$ cat src/rtl/dm_arb_pkg.sv
// Shared definitions for the data-memory port arbiter.
// Holds the default bus widths, the owner encoding and the grant function.
// The grant function is a pure function of the request and state inputs.
package dm_arb_pkg;

  localparam int unsigned DefAw = 6;
  localparam int unsigned DefDw = 32;

  typedef enum logic {
    OWN_CPU  = 1'b0,
    OWN_HOST = 1'b1
  } owner_e;

  typedef struct packed {
    logic   gnt;
    owner_e own;
  } grant_t;

  // Priority order: starvation override, host lock continuation,
  // single requester, then round-robin against the last owner.
  function automatic grant_t arb_pick(input logic   c_req,
                                      input logic   h_req,
                                      input logic   starve,
                                      input owner_e last_own,
                                      input logic   lock);
    grant_t g;
    g.gnt = 1'b0;
    g.own = last_own;
    if (starve) begin
      g.gnt = 1'b1;
      g.own = OWN_CPU;
    end else if (last_own == OWN_HOST && lock && h_req) begin
      g.gnt = 1'b1;
      g.own = OWN_HOST;
    end else if (c_req && h_req) begin
      g.gnt = 1'b1;
      g.own = (last_own == OWN_CPU) ? OWN_HOST : OWN_CPU;
    end else if (c_req) begin
      g.gnt = 1'b1;
      g.own = OWN_CPU;
    end else if (h_req) begin
      g.gnt = 1'b1;
      g.own = OWN_HOST;
    end
    return g;
  endfunction

endpackage

$ cat src/rtl/dm_port_arbiter_if.sv
// Bundle of the CPU port, host port and RAM port of the arbiter.
// slave  : arbiter view (requests and RAM read data in, grants/RAM controls out)
// master : environment view (requesters and RAM model)
interface dm_port_arbiter_if
  import dm_arb_pkg::*;
#(
  parameter int unsigned AW = DefAw,
  parameter int unsigned DW = DefDw
);
  // CPU port
  logic          c_req;
  logic          c_we;
  logic [AW-1:0] c_addr;
  logic [DW-1:0] c_wdata;
  logic          c_gnt;
  logic          c_rvalid;
  logic [DW-1:0] c_rdata;
  // Host port
  logic          h_req;
  logic          h_we;
  logic          h_lock;
  logic [AW-1:0] h_addr;
  logic [DW-1:0] h_wdata;
  logic          h_gnt;
  logic          h_rvalid;
  logic [DW-1:0] h_rdata;
  // RAM port
  logic          m_we;
  logic [AW-1:0] m_addr;
  logic [DW-1:0] m_wdata;
  logic [DW-1:0] m_rdata;

  modport slave (
    input  c_req, c_we, c_addr, c_wdata,
    input  h_req, h_we, h_lock, h_addr, h_wdata,
    input  m_rdata,
    output c_gnt, c_rvalid, c_rdata,
    output h_gnt, h_rvalid, h_rdata,
    output m_we, m_addr, m_wdata
  );

  modport master (
    output c_req, c_we, c_addr, c_wdata,
    output h_req, h_we, h_lock, h_addr, h_wdata,
    output m_rdata,
    input  c_gnt, c_rvalid, c_rdata,
    input  h_gnt, h_rvalid, h_rdata,
    input  m_we, m_addr, m_wdata
  );

endinterface

$ cat src/rtl/dm_arb_wait_cnt.sv
// Saturating count of consecutive cycles the CPU has been refused.
// clk, rst_n : clock, async active-low reset
// clr_i      : clear (CPU granted or not requesting)
// inc_i      : increment, saturating at MaxWait
// at_max_o   : count equals MaxWait
module dm_arb_wait_cnt #(
  parameter int unsigned MaxWait = 8
) (
  input  logic clk,
  input  logic rst_n,
  input  logic clr_i,
  input  logic inc_i,
  output logic at_max_o
);

  localparam logic [7:0] MaxCnt = 8'(MaxWait);

  logic [7:0] cnt_q, cnt_d;

  always_comb begin
    cnt_d = cnt_q;
    if (clr_i) begin
      cnt_d = 8'd0;
    end else if (inc_i && cnt_q != MaxCnt) begin
      cnt_d = cnt_q + 8'd1;
    end
  end

  always_ff @(posedge clk or negedge rst_n) begin
    if (!rst_n) begin
      cnt_q <= 8'd0;
    end else begin
      cnt_q <= cnt_d;
    end
  end

  assign at_max_o = (cnt_q == MaxCnt);

endmodule

$ cat src/rtl/dm_port_arbiter.sv
// Arbitrates a single-port synchronous-read data RAM between the CPU
// load/store path and a host/debug loader. Round-robin on contention,
// host burst lock, bounded by a CPU starvation limit.
// clk, rst_n : clock, async active-low reset
// bus_io     : CPU request/grant/read-data port, host port, RAM port
module dm_port_arbiter
  import dm_arb_pkg::*;
#(
  parameter int unsigned AW       = DefAw,
  parameter int unsigned DW       = DefDw,
  parameter int unsigned MAX_WAIT = 8
) (
  input logic                clk,
  input logic                rst_n,
  dm_port_arbiter_if.slave   bus_io
);

  owner_e last_own_q, last_own_d;
  logic   h_lock_q, h_lock_d;
  logic   pend_valid_q, pend_valid_d;
  owner_e pend_own_q, pend_own_d;

  logic   starve, at_max;
  grant_t grant;
  logic   c_gnt, h_gnt, gnt_we;

  dm_arb_wait_cnt #(
    .MaxWait (MAX_WAIT)
  ) u_wait_cnt (
    .clk      (clk),
    .rst_n    (rst_n),
    .clr_i    (c_gnt || !bus_io.c_req),
    .inc_i    (bus_io.c_req && !c_gnt),
    .at_max_o (at_max)
  );

  assign starve = bus_io.c_req && at_max;
  assign grant  = arb_pick(bus_io.c_req, bus_io.h_req, starve, last_own_q, h_lock_q);
  assign c_gnt  = grant.gnt && (grant.own == OWN_CPU);
  assign h_gnt  = grant.gnt && (grant.own == OWN_HOST);

  assign bus_io.c_gnt = c_gnt;
  assign bus_io.h_gnt = h_gnt;

  // RAM port follows the granted requester; idle bus is all zero.
  always_comb begin
    bus_io.m_we    = 1'b0;
    bus_io.m_addr  = '0;
    bus_io.m_wdata = '0;
    if (c_gnt) begin
      bus_io.m_we    = bus_io.c_we;
      bus_io.m_addr  = bus_io.c_addr;
      bus_io.m_wdata = bus_io.c_wdata;
    end else if (h_gnt) begin
      bus_io.m_we    = bus_io.h_we;
      bus_io.m_addr  = bus_io.h_addr;
      bus_io.m_wdata = bus_io.h_wdata;
    end
  end

  assign gnt_we = c_gnt ? bus_io.c_we : bus_io.h_we;

  always_comb begin
    last_own_d   = last_own_q;
    h_lock_d     = h_lock_q;
    pend_valid_d = 1'b0;
    pend_own_d   = pend_own_q;
    if (grant.gnt) begin
      last_own_d   = grant.own;
      pend_valid_d = !gnt_we;
      pend_own_d   = grant.own;
    end
    // Lock only survives an uninterrupted run of host grants.
    if (h_gnt) begin
      h_lock_d = bus_io.h_lock;
    end else if (c_gnt) begin
      h_lock_d = 1'b0;
    end
  end

  always_ff @(posedge clk or negedge rst_n) begin
    if (!rst_n) begin
      last_own_q   <= OWN_HOST;
      h_lock_q     <= 1'b0;
      pend_valid_q <= 1'b0;
      pend_own_q   <= OWN_CPU;
    end else begin
      last_own_q   <= last_own_d;
      h_lock_q     <= h_lock_d;
      pend_valid_q <= pend_valid_d;
      pend_own_q   <= pend_own_d;
    end
  end

  assign bus_io.c_rvalid = pend_valid_q && (pend_own_q == OWN_CPU);
  assign bus_io.h_rvalid = pend_valid_q && (pend_own_q == OWN_HOST);
  assign bus_io.c_rdata  = bus_io.c_rvalid ? bus_io.m_rdata : '0;
  assign bus_io.h_rdata  = bus_io.h_rvalid ? bus_io.m_rdata : '0;

endmodule

$ cat src/flat_wrapper.sv
// flat-port wrapper written by rule: the top's interface ports become plain ports
module dm_port_arbiter_flat import dm_arb_pkg::*;
#(
  parameter int unsigned AW       = DefAw,
  parameter int unsigned DW       = DefDw,
  parameter int unsigned MAX_WAIT = 8
)
  (clk, rst_n, bus_io_c_req, bus_io_c_we, bus_io_c_addr, bus_io_c_wdata, bus_io_h_req, bus_io_h_we, bus_io_h_lock, bus_io_h_addr, bus_io_h_wdata, bus_io_m_rdata, bus_io_c_gnt, bus_io_c_rvalid, bus_io_c_rdata, bus_io_h_gnt, bus_io_h_rvalid, bus_io_h_rdata, bus_io_m_we, bus_io_m_addr, bus_io_m_wdata);
  dm_port_arbiter_if #(.AW(AW), .DW(DW)) bus_io_i ();
  input logic clk;
  input logic rst_n;
  input wire logic [$bits(bus_io_i.c_req)-1:0] bus_io_c_req;
  input wire logic [$bits(bus_io_i.c_we)-1:0] bus_io_c_we;
  input wire logic [$bits(bus_io_i.c_addr)-1:0] bus_io_c_addr;
  input wire logic [$bits(bus_io_i.c_wdata)-1:0] bus_io_c_wdata;
  input wire logic [$bits(bus_io_i.h_req)-1:0] bus_io_h_req;
  input wire logic [$bits(bus_io_i.h_we)-1:0] bus_io_h_we;
  input wire logic [$bits(bus_io_i.h_lock)-1:0] bus_io_h_lock;
  input wire logic [$bits(bus_io_i.h_addr)-1:0] bus_io_h_addr;
  input wire logic [$bits(bus_io_i.h_wdata)-1:0] bus_io_h_wdata;
  input wire logic [$bits(bus_io_i.m_rdata)-1:0] bus_io_m_rdata;
  output wire logic [$bits(bus_io_i.c_gnt)-1:0] bus_io_c_gnt;
  output wire logic [$bits(bus_io_i.c_rvalid)-1:0] bus_io_c_rvalid;
  output wire logic [$bits(bus_io_i.c_rdata)-1:0] bus_io_c_rdata;
  output wire logic [$bits(bus_io_i.h_gnt)-1:0] bus_io_h_gnt;
  output wire logic [$bits(bus_io_i.h_rvalid)-1:0] bus_io_h_rvalid;
  output wire logic [$bits(bus_io_i.h_rdata)-1:0] bus_io_h_rdata;
  output wire logic [$bits(bus_io_i.m_we)-1:0] bus_io_m_we;
  output wire logic [$bits(bus_io_i.m_addr)-1:0] bus_io_m_addr;
  output wire logic [$bits(bus_io_i.m_wdata)-1:0] bus_io_m_wdata;
  assign bus_io_i.c_req = bus_io_c_req;
  assign bus_io_i.c_we = bus_io_c_we;
  assign bus_io_i.c_addr = bus_io_c_addr;
  assign bus_io_i.c_wdata = bus_io_c_wdata;
  assign bus_io_i.h_req = bus_io_h_req;
  assign bus_io_i.h_we = bus_io_h_we;
  assign bus_io_i.h_lock = bus_io_h_lock;
  assign bus_io_i.h_addr = bus_io_h_addr;
  assign bus_io_i.h_wdata = bus_io_h_wdata;
  assign bus_io_i.m_rdata = bus_io_m_rdata;
  assign bus_io_c_gnt = bus_io_i.c_gnt;
  assign bus_io_c_rvalid = bus_io_i.c_rvalid;
  assign bus_io_c_rdata = bus_io_i.c_rdata;
  assign bus_io_h_gnt = bus_io_i.h_gnt;
  assign bus_io_h_rvalid = bus_io_i.h_rvalid;
  assign bus_io_h_rdata = bus_io_i.h_rdata;
  assign bus_io_m_we = bus_io_i.m_we;
  assign bus_io_m_addr = bus_io_i.m_addr;
  assign bus_io_m_wdata = bus_io_i.m_wdata;
  dm_port_arbiter #(.AW(AW), .DW(DW), .MAX_WAIT(MAX_WAIT)) u_core (.clk(clk), .rst_n(rst_n), .bus_io(bus_io_i));
endmodule
$ cat config.mk
export PLATFORM = asap7
export DESIGN_NAME = dm_port_arbiter_flat
export DESIGN_NICKNAME = d
export VERILOG_FILES = /design/src/rtl/dm_arb_pkg.sv /design/src/rtl/dm_port_arbiter_if.sv /design/src/rtl/dm_arb_wait_cnt.sv /design/src/rtl/dm_port_arbiter.sv /design/src/flat_wrapper.sv
export SDC_FILE = /design/constraint.sdc
export NUM_CORES = 1
export LEC_CHECK = 0
export ABC_CLOCK_PERIOD_IN_PS = 497
export BUFFER_PORTS_ARGS = -buffer_cell BUFx2_ASAP7_75t_R
export CORE_UTILIZATION = 36
export CORNER = BC
export CTS_CLUSTER_SIZE = 12
export DETAILED_ROUTE_END_ITERATION = 10
export PLACE_DENSITY_LB_ADDON = 0.15
export REMOVE_ABC_BUFFERS = 1
export SETUP_SLACK_MARGIN = 20.0
export SLEW_MARGIN = 20
export SYNTH_ARGS = -nofsm -noshare
export SYNTH_HDL_FRONTEND = slang
export SYNTH_SLANG_ARGS = --single-unit
$ cat constraint.sdc
# times in ps, capacitances in fF
create_clock -name clk -period 497 [get_ports clk]
set_input_delay 99.4 -clock clk [delete_from_list [all_inputs] [get_ports clk]]
set_output_delay 99.4 -clock clk [all_outputs]
set_load 3 [all_outputs]
Word-level counts from Yosys, hierarchy flattened. Index checks and enable logic that the tools add are counted.

Bits in registers: 12.

Add/subtract/negate cells: 1. Eq/ne operators: 2. Mux-type cells: 20. Bitwise logic cells: 2. Reductions and logical operators: 16.

Operator list (number): $mux 32 (4); $mux 8 (2); $mux 6 (2); $logic_and 1x1->1 (10); $mux 2 (5); $add 8x1->8 const B (1); $eq 8x4->1 const B (1); $ne 8x4->1 const B (1); $mux 1 (7); $reduce_bool 2->1 (2); $logic_not 1->1 (3); $not 1->1 (2); $logic_or 1x1->1 (1).

Depth between registers and ports, before layout. Gate-level depths: netlist of run 1.

Word-level depth: 12. Mapped depth: 5. Mapped depth without buffers: 4.

Hierarchy. A second synthesis of run 1 with hierarchy kept.

Cell total of the unflattened synthesis: 194. Area, all modules: 22.555 sq um.

By module, submodules not included: dm_port_arbiter (times used 1, cells each 154, area each 16.271 sq um); dm_arb_wait_cnt (times used 1, cells each 40, area each 6.284 sq um).

Worst setup path after synthesis of run 1. OpenSTA, ideal clock, no wires.

Path kind: input port to output port. Start point: input bus_io_c_req. End point: output bus_io_m_addr[5]. Data arrival time: 203.0 ps. Data required time: 397.6 ps. Path slack: 194.6 ps. Stages: 5. Path through: BUFx2 INVx1 AO22x2 BUFx2 AO32x1.

Longest elaborated chain between the ends: 7. Elaborated cells on any way between the ends: 11. Classes of those cells: mux: 6; bitwise: 1; reduce/logical: 4.

RTL lines: start: declaration (line flat_wrapper.sv:12) `input wire logic [$bits(bus_io_i.c_req)-1:0] bus_io_c_req;`; $mux 2 or $logic_and 1x1->1 (tied branches) (line dm_arb_pkg.sv:38, dm_arb_pkg.sv:35); $mux 2 (line dm_arb_pkg.sv:35) `end else if (c_req && h_req) begin`; $mux 2 (line dm_arb_pkg.sv:32) `end else if (last_own == OWN_HOST && lock && h_req) begin`; $mux 2 * (line dm_arb_pkg.sv:29) `if (starve) begin`; $logic_and 1x1->1 or $not 1->1 (tied branches) (line dm_port_arbiter.sv:40, dm_port_arbiter.sv:39); $mux 6 or $logic_and 1x1->1 (tied branches) (line dm_port_arbiter.sv:54, dm_port_arbiter.sv:39); $mux 6 * (line dm_port_arbiter.sv:50) `if (c_gnt) begin`; end: declaration (line flat_wrapper.sv:29) `output wire logic [$bits(bus_io_i.m_addr)-1:0] bus_io_m_addr;`.

Mark *: on every way between the ends. The rest lies on a longest branch, timed or not.

Final worst setup path of run 1.
Start point: register u_core.u_wait_cnt.cnt_q[0]. End point: output bus_io_m_wdata[6].

Longest elaborated chain between the ends: 6. Elaborated cells on any way between the ends: 8. Classes of those cells: eq/ne: 1; mux: 3; bitwise: 1; reduce/logical: 3.

RTL lines: start: declaration (line dm_arb_wait_cnt.sv:18) `logic [7:0] cnt_q, cnt_d;`; start signal: assignment (line dm_arb_wait_cnt.sv:33) `cnt_q <= cnt_d;`; $eq 8x4->1 * (line dm_arb_wait_cnt.sv:37) `assign at_max_o = (cnt_q == MaxCnt);`; $logic_and 1x1->1 * (line dm_port_arbiter.sv:37) `assign starve = bus_io.c_req && at_max;`; $mux 2 * (line dm_arb_pkg.sv:29); $logic_and 1x1->1 or $not 1->1 (tied branches) (line dm_port_arbiter.sv:40, dm_port_arbiter.sv:39); $mux 32 or $logic_and 1x1->1 (tied branches) (line dm_port_arbiter.sv:54, dm_port_arbiter.sv:39); $mux 32 * (line dm_port_arbiter.sv:50); end: declaration (line flat_wrapper.sv:30) `output wire logic [$bits(bus_io_i.m_wdata)-1:0] bus_io_m_wdata;`.

Marked as above.

==> results of run 1 <==
## metrics by stage
stage	cells	power [mW]	setup WS, ps	area [µm²]	hold slack, ps
2_1_floorplan	173	0.0975	161	19.5	49.5
3_3_place_gp	450	0.157	138	37.4	51.5
5_1_grt	453	0.182	111	37.6	53.5
6_report	453	0.176	120	37.6	51.7
3_5_place_dp	450	0.158	137	37.4	51.7
4_1_cts	453	0.176	124	37.6	52.0
## cell type report
class | instances | area share (%)
tie cells | 12 | 1.40
clock buffers | 3 | 0.582
well taps | 54 | 4.19
flip-flops and latches | 12 | 12.1
inverters | 6 | 0.698
repair buffers | 223 | 43.3
multi-input cells | 143 | 37.7
## power breakdown
part	switching, mW	internal [mW]
sequential	0.00167	0.0255
clock	0.0104	0.00815
combinational	0.0680	0.0619
total	0.0801	0.0955
## placed cells by master, fill, tap and decap left out
master       Yosys  final
AND2x2          35     35
NOR2x1           3      3
OA21x2           2      2
NAND2x1          8      8
BUFx2           23    224
AO221x1          1      1
OR2x2            3      3
AOI22x1          1      1
AO21x1           1      1
AND3x1          36     36
AND4x1           5      5
AO22x2           1      1
BUFx3            1      2
XOR2x2           2      2
OR5x1            2      2
OAI21x1          1      1
OR3x1            2      2
AO32x1          40     40
INVx1            6      6
DFFASRHQNx1     12     12
TIEHIx1          1     12
## flip-flops by register name, summed over array words and instances, names as in the netlist
register and count:
u_core.pend_valid_q 1, u_core.h_lock_q 1, u_core.pend_own_q 1, u_core.last_own_q 1, u_core.u_wait_cnt.cnt_q 8
## logic make-up after synthesis
kind of cell | after synthesis | synth area share, %
and+or+nand+nor | 94 | 40.2
AOI/OAI and AO/OA | 47 | 26.5
buffers and inverters | 30 | 9.74
DFF | 12 | 21.9
xor gates and xnor gates | 2 | 1.54
other | 1 | 0.210
## path summary, 6_finish.rpt
| path | slack [ps] | start | endpoint |
|---|---|---|---|
| worst max-delay path | 120 | u_core.u_wait_cnt.cnt_q[0] | bus_io_m_wdata[6] |
| max in group asynchronous | 403 | rst_n | u_core.last_own_q |
| min in group asynchronous | 71 | rst_n | u_core.u_wait_cnt.cnt_q[3] |
| worst max register to register | 255 | u_core.u_wait_cnt.cnt_q[0] | u_core.pend_valid_q |
| worst min-delay path | 52 | u_core.u_wait_cnt.cnt_q[6] | u_core.u_wait_cnt.cnt_q[6] |
| worst min register to register | 52 | u_core.u_wait_cnt.cnt_q[6] | u_core.u_wait_cnt.cnt_q[6] |
## per-layer routing
metal / global-route usage [%] / up-vias / routed length, µm
M1: - / 1126 / -
M2: 18.9 / 1411 / 234
M3: 19.1 / 322 / 359
M4: 10.6 / 100 / 203
M5: 5.76 / 0 / 90
M6: 0 / 0 / 0
M7: 0 / - / 0
## worst reg2reg max path: stages, from the launching register on
cell         delay, ps
DFFASRHQNx1         58
NAND2x1              9
OR5x1               42
NAND2x1             80
AO32x1              40
==> metrics, run 1 <==
status finished, final reports clean; cts repair resizes 0; Final #Nets around 520; Slew Viols, Final 0; Root Driver BUFx2; Main synth FF type DFFASRHQNx1; share of flip-flops with an asynchronous set or reset 100%; hold path depth 2; Post-synth top cells AO32x1, AND3x1, AND2x2, BUFx2, DFFASRHQNx1; Die Y ~9.6 µm; IO buf count 221; Hold Fails Final Rpt 0; Placer Congestion just under 0.6; Synth-to-Final Area Change 80.7%; worst reg2reg path depth 4; Syn Area/Cell 0.112 µm²; first drt pass iteration count 4; crit path DAT 278 ps; ant diodes 0; cell taking the most area after synthesis AO32x1; Worst-Skew Late Latency 29 ps; setup TNS 0 ps; Storage cell area 4.55 µm²; Max Buffers Root-to-Sink 2; multi-input logic area around 14 µm²; Ports between 200 and 250; drt wl/cell approximately 2 µm; pin count of the biggest net entering global routing between 50 and 60; first-pass GRT wire length ~1300 µm; top post-synthesis cells by area AO32x1, DFFASRHQNx1, AND3x1; post-DP HPWL ~750 µm; CP endpoint kind primary output; Reg clk slew, reported paths roughly 14 ps; share of layout cells above drive strength 1 roughly two thirds; starting density of the core between 30% and 40%; Die Area between 90 and 100 µm²; crit-path max cell delay about 80 ps; WP depth 5; DRT iter0 DRCs 63; chip width 9.60 µm; Overflow after GRT 0; Max VDD drop approximately 0.97 mV; Crit Path Max Fanout between 40 and 50; Worst Path Buf+Inv 1; total track usage between 10% and 20%; slowest cell on the critical path NAND2x1; kind of cell adding the most delay to the critical path simple AND/OR/NAND/NOR gates; final WL about 890 µm; Synth warnings 1; crit-path most repeated cell NAND2x1; final worst path period need approximately 380 ps; clock sink total 12; H-tree levels 1; Hold WC Path Type flip-flop to flip-flop; Via density 6.53; final period utilization 75.9%; top-count cell post-synth AO32x1; Max-Cap Viols 0; Pleak between 20 and 25 nW; Final setup violation count 0; Synth top area share 22.4%; crit path kind flip-flop to primary output; Mapped Area approximately 21 µm²; f_max approximately 2600 MHz; routed vias around 3000; slew margin rel. approximately two fifths; Post-Synthesis Cells about 190; RSZ-0062 raised after global routing false; CP Launch Type flip-flop; synthesized flop and latch total 12; CTS tree done; hold buffers post-CTS 0; clk_skew around 1.5 ps; Seq/Total Area, Yosys 21.9%; post-route ant nets 0; Post-CTS Setup Bufs 0; Final Core Density about two thirds; Placeable Area approximately 55 µm²; PwrDens ~4700 nW/µm²; worst-path cell chain NAND2x1, OR5x1, NAND2x1, AO32x1, BUFx2; Crit path required time approximately 400 ps; number of core rows 27; Fillers 342; CTS Buf Count 3; worst slew pin tran about 190 ps; DRC viols 0; post-synthesis cell type count 21; number of global-route vias before repair around 2700
Power figures use the tool's default switching activity.
==> run 2: changes to the inputs <==
Settings changed: ABC_AREA set to 1, ABC_CLOCK_PERIOD_IN_PS 497 to 370, CORE_UTILIZATION 36 to 41.
Clock period 497 ps to 370 ps, I/O delays scaled along.
==> run 2 against run 1 <==
Clock skew increased by 0.53 ps. Cell area rose by 30%. Utilization fell by 2.9 points. Wire length increased by 12%. Largest power group unchanged.
==> metrics, run 2 <==
status finished, final reports clean (unchanged); CTS Buf Count 3 (unchanged); reg2reg setup slack 140 ps (was 255 ps); Placer Congestion 0.618 (was 0.591); Syn Area/Cell 0.109 µm² (was 0.112 µm²); Placeable Area 75.1 µm² (was 55.1 µm²); Reg clk slew, reported paths 17 ps (was 14 ps); Via density 5.71 (was 6.53); Fillers 451 (was 342); final WL 993 µm (was 887 µm); Die Y 10.8 µm (was 9.60 µm); Max Buffers Root-to-Sink 2 (unchanged); Synth top area share 25.1% (was 22.4%); Pleak 30.8 nW (was 21.1 nW); share of layout cells above drive strength 1 54.3% (was 67.4%); Worst Path Buf+Inv 2 (was 1); hold buffers post-CTS 0 (unchanged); CP endpoint kind primary output (unchanged); routed vias 3256 (was 2959); ant diodes 0 (unchanged); worst reg2reg path depth 8 (was 4); Mapped Area 31.4 µm² (was 20.8 µm²); number of core rows 32 (was 27); top-count cell post-synth NAND2x1 (was AO32x1); worst-path cell chain NAND2x1, NOR2x1, NAND2x1, OAI21x1, BUFx6f, NAND3x1, NAND2x1, BUFx2 (was NAND2x1, OR5x1, NAND2x1, AO32x1, BUFx2); final worst path period need approximately 340 ps; share of flip-flops with an asynchronous set or reset 100% (unchanged); Hold WC Path Type input port to async pin (was flip-flop to flip-flop); cell taking the most area after synthesis NAND2x1 (was AO32x1); f_max around 3000 MHz; H-tree levels 1 (unchanged); first drt pass iteration count 4 (unchanged); most common cell after layout, fill and taps aside BUFx2 (unchanged); Overflow after GRT 0 (unchanged); synthesized flop and latch total 12 (unchanged); total track usage 10.2% (was 10.9%); Synth warnings 1 (unchanged); pin count of the biggest net entering global routing 43 (was 53); starting density of the core 41.8% (was 37.8%); clk_skew 2.05 ps (was 1.53 ps); Ports 222 (unchanged); final cell count without fillers 570 (was 453); Biggest register u_core.u_wait_cnt.cnt_q (unchanged); CP Launch Type flip-flop (unchanged); RSZ-0062 raised after global routing false (unchanged); Final Core Density 65.3% (was 68.2%); Max VDD drop 1.79 mV (was 0.968 mV); post-route cell area 49.1 µm² (was 37.6 µm²); Main synth FF type DFFASRHQNx1 (unchanged); DRC viols 0 (unchanged); Seq/Total Area, Yosys 14.5% (was 21.9%); crit-path max cell delay 58 ps (was 80 ps); crit path DAT 263 ps (was 278 ps); area of placed instances 48.7 µm² (was 37.4 µm²); post-DP HPWL 854 µm (was 751 µm); max reg flops 8 (unchanged); CTS tree done (unchanged); IO buf count 221 (unchanged); Hold Fails Final Rpt 0 (unchanged); Post-synth top cells NAND2x1, NAND3x1, AND2x2, AND3x1, NOR2x1 (was AO32x1, AND3x1, AND2x2, BUFx2, DFFASRHQNx1); Worst-Skew Late Latency 30 ps (was 29 ps); PwrDens 6890 nW/µm² (was 4670 nW/µm²); R2R Path End u_core.pend_valid_q (unchanged); Final setup violation count 0 (unchanged); final period utilization between 90% and 100%; post-route ant nets 0 (unchanged); worst slew pin tran 158 ps (was 186 ps); drt wl/cell 1.74 µm (was 1.96 µm); cts repair resizes 0 (unchanged); chip width 10.8 µm (was 9.60 µm); clock sink total 12 (unchanged); reg-to-reg startpoint u_core.u_wait_cnt.cnt_q[4] (was u_core.u_wait_cnt.cnt_q[0]); crit path kind flip-flop to primary output (unchanged); slowest cell on the critical path DFFASRHQNx1 (was NAND2x1); crit-path most repeated cell NAND2x1 (unchanged); number of global-route vias before repair 3244 (was 2714); Crit path required time 296 ps (was 398 ps); top post-synthesis cells by area NAND2x1, NAND3x1, DFFASRHQNx1 (was AO32x1, DFFASRHQNx1, AND3x1); kind of cell adding the most delay to the critical path simple AND/OR/NAND/NOR gates (unchanged); Slew Viols, Final 0 (unchanged); slew margin rel. 50.6% (was 41.8%); Post-CTS Setup Bufs 0 (unchanged); leading cell types in the layout, fill and taps excluded BUFx2, NAND2x1, NAND3x1, AND2x2, AND3x1 (was BUFx2, AO32x1, AND3x1, AND2x2); Die Area 116 µm² (was 92.2 µm²); Final #Nets 622 (was 516); Max-Cap Viols 0 (unchanged); setup TNS 0 ps (unchanged); Root Driver BUFx2 (unchanged); Crit Path Max Fanout 42 (unchanged); Inst Count DP 566 (was 450); Post-Synthesis Cells 287 (was 186); DRT iter0 DRCs 114 (was 63); Synth-to-Final Area Change 56.3% (was 80.7%); post-synthesis cell type count 19 (was 21); first-pass GRT wire length 1520 µm (was 1290 µm)
run 2: per-stage QoR:
stage	hold WS [ps]	setup slack [ps]	power (mW)
after detailed placement	50.0	55.1	0.299
after global routing	43.4	33.3	0.350
final	43.8	33.0	0.338
after floorplan	46.9	-156	0.206
after global placement	48.8	56.5	0.298
after CTS	43.9	50.8	0.339
run 2: cell families (layout without fill, tap and decap cells):
family	Yosys count	after routing	share of synthesized area, %
buf+inv	39	247	8.45
simple gates	222	222	72.3
flops	12	12	14.5
other cells	1	12	0.139
xor+xnor	2	2	1.02
compound gates	11	11	3.62
run 2: per-layer routing:
metal	wire, µm	global-route usage (%)	vias up
M3	404	18.7	288
M7	0	0	-
M2	306	18.8	1541
M6	0	0	0
M5	78	4.66	0
M4	203	8.75	94
M1	-	-	1333
run 2: how the worst max path moves through the flow:
stage | startpoint | to | depth (start not counted)
detailed placement | bus_io_h_req | bus_io_m_addr[2] | 10
finish | u_core.u_wait_cnt.cnt_q[4] | bus_io_m_wdata[24] | 8
global route | u_core.u_wait_cnt.cnt_q[4] | bus_io_m_wdata[0] | 8
CTS | u_core.u_wait_cnt.cnt_q[4] | bus_io_m_addr[2] | 9
floorplan | bus_io_c_req | bus_io_m_addr[0] | 7
global placement | bus_io_h_req | bus_io_m_wdata[18] | 10
run 2: where the power goes:
part	internal (mW)	total (mW)	switching, mW
registers	0.0353	0.0376	0.00231
logic	0.109	0.261	0.151
clock network	0.0230	0.0396	0.0166
run 2: worst register-to-register path, stage by stage, from the launching register on:
cell and delay [ps]:
DFFASRHQNx1 58, NAND2x1 19, NOR2x1 10, NAND2x1 12
OAI21x1 14, BUFx6f 22, NAND2x1 60, NOR2x1 12
NOR2x1 8
run 2: layout make-up:
class	instances	area, µm²	area share [%]
clock buffers	4	0.394	0.802
flip-flops and latches	12	4.55	9.27
repair buffers	227	16.9	34.4
well taps	64	1.87	3.80
tie cells	12	0.525	1.07
multi-input cells	235	24.1	49.2
inverters	16	0.714	1.46
==> run 3: changes to the inputs <==
Settings changed: ABC_CLOCK_PERIOD_IN_PS 370 to 385, CORE_MARGIN set to 1.2.
Clock period 370 ps to 385 ps, I/O delays scaled along.
==> run 3 against run 2 <==
Clock power down 35%. Global-route usage is 0.45 points lower. Utilization increased by 1.9 points. Cell area decreased by 0.30%. Worst hold slack improved by 2.8 ps. Largest cell class unchanged. Via count down 0.34%. Combinational power down 4%. Setup slack better by 17 ps. Cell count shrank 0.35%. Largest power group unchanged.
==> metrics, run 3 (synthesized netlist as in run 2, its figures left out) <==
Die Area 124 µm² (was 116 µm²); leading cell types in the layout, fill and taps excluded BUFx2, NAND2x1, NAND3x1, AND2x2, AND3x1 (unchanged); CTS tree done (unchanged); crit path kind input port to primary output (was flip-flop to primary output); pin count of the biggest net entering global routing 43 (unchanged); Max Buffers Root-to-Sink 2 (unchanged); GRT Max-Usage Layer M2 (unchanged); f_max around 3000 MHz; CP Launch Type input port (was flip-flop); post-DP HPWL 926 µm (was 854 µm); R2R Path End u_core.pend_valid_q (unchanged); Final setup violation count 0 (unchanged); DRT iter0 DRCs 76 (was 114); Pleak 30.8 nW (about the same); Root Driver BUFx2 (unchanged); cts repair resizes 0 (unchanged); Ports 222 (unchanged); GR Util M4 8.54% (was 8.75%); Crit path required time 308 ps (was 296 ps); final period utilization about 87%; routed vias 3245 (was 3256); M2 Use GR 19.3% (was 18.8%); H-tree levels 1 (unchanged); chip width 11.2 µm (was 10.8 µm); Final #Nets 623 (was 622); clock sink total 12 (unchanged); Slew Viols, Final 0 (unchanged); most common cell after layout, fill and taps aside BUFx2 (unchanged); hold buffers post-CTS 0 (unchanged); drt wl/cell 1.85 µm (was 1.74 µm); Hold WC Path Type input port to async pin (unchanged); Biggest register u_core.u_wait_cnt.cnt_q (unchanged); Via density 5.71 (about the same); first drt pass iteration count 6 (was 4); status finished, final reports clean (unchanged); DRC viols 0 (unchanged); starting density of the core 43.1% (was 41.8%); clk_skew 2.18 ps (was 2.05 ps); final WL 1050 µm (was 993 µm); reg2reg setup slack 150 ps (was 140 ps); Total Power 312 µW (was 338 µW); Die Y 11.2 µm (was 10.8 µm); PwrDens 6370 nW/µm² (was 6890 nW/µm²); Max-Cap Viols 0 (unchanged); GR Util M3 15.9% (was 18.7%); Overflow after GRT 0 (unchanged); Max VDD drop 1.68 mV (was 1.79 mV); multi-input logic area 24.1 µm² (unchanged); share of layout cells above drive strength 1 54.3% (unchanged); number of core rows 31 (was 32); IO buf count 221 (unchanged); Post-CTS Setup Bufs 0 (unchanged); crit path DAT 258 ps (was 263 ps); Storage cell area 4.55 µm² (unchanged); post-route cell area 48.9 µm² (was 49.1 µm²); slew margin rel. 50.4% (was 50.6%); Synth-to-Final Area Change 55.8% (was 56.3%); ant diodes 0 (unchanged); area of placed instances 48.7 µm² (about the same); Hold Fails Final Rpt 0 (unchanged); Reg clk slew, reported paths 16 ps (was 17 ps); worst reg2reg path depth 8 (unchanged); Placeable Area 72.8 µm² (was 75.1 µm²); number of global-route vias before repair 3053 (was 3244); total track usage 9.80% (was 10.2%); max reg flops 8 (unchanged); Worst-Skew Late Latency 30 ps (about the same); CP endpoint kind primary output (unchanged); first-pass GRT wire length 1560 µm (was 1520 µm); reg-to-reg startpoint u_core.u_wait_cnt.cnt_q[4] (unchanged); Crit Path Max Fanout 42 (unchanged); CTS Buf Count 3 (unchanged); setup TNS 0 ps (unchanged); post-route ant nets 0 (unchanged); RSZ-0062 raised after global routing false (unchanged); worst slew pin tran 159 ps (was 158 ps); Placer Congestion 0.582 (was 0.618); Fillers 446 (was 451); final worst path period need 335 ps
[run 3: cell count changes in the layout (fill, tap and decap cells not counted)]
cell,delta
BUFx3,+1
BUFx8,-1
[run 3: worst max-delay path by stage]
stage,start,to,slack (ps),cells after the start
after global placement,bus_io_h_req,bus_io_m_wdata[24],63,10
final,bus_io_h_req,bus_io_c_gnt,50,9
after floorplan,bus_io_c_req,bus_io_m_addr[0],-147,7
after detailed placement,bus_io_h_req,bus_io_m_wdata[20],61,10
after global routing,u_core.u_wait_cnt.cnt_q[4],bus_io_m_wdata[24],51,8
after CTS,bus_io_h_req,bus_io_m_wdata[20],61,10
[run 3: critical path, stage by stage]
cell	delay, ps
BUFx2	12
INVx1	8
AO21x1	21
NAND2x1	12
OAI21x1	15
BUFx6f	26
NAND2x1	29
INVx1	8
BUFx2	18
[run 3: final cells by class]
cell class              instances  share of cell area (%)
multi-input cells             235                    49.4
well taps                      62                    3.70
clock buffers                   3                   0.447
flip-flops and latches         12                    9.30
inverters                      16                    1.46
tie cells                      12                    1.07
repair buffers                228                    34.7
[run 3: report_power, final]
group	total [mW]	internal (mW)	switching, mW
clock	0.0256	0.0105	0.0150
sequential	0.0364	0.0340	0.00249
combinational	0.250	0.105	0.145
total	0.312	0.149	0.163
[run 3: layer usage]
metal	vias up	wire, µm
M1	1334	-
M4	75	211
M5	0	85
M7	-	0
M6	0	0
M3	283	400
M2	1553	352
[run 3: stage by stage]
stage / worst slack (ps) / utilization (%) / std cells / hold slack (ps)
3_3_place_gp: 63.3 / 66.9 / 565 / 48.9
2_1_floorplan: -147 / - / 275 / 46.9
6_report: 49.9 / 67.2 / 568 / 46.6
4_1_cts: 60.8 / 67.2 / 568 / 48.4
3_5_place_dp: 61.3 / 66.9 / 565 / 49.7
5_1_grt: 51.1 / 67.2 / 568 / 46.7
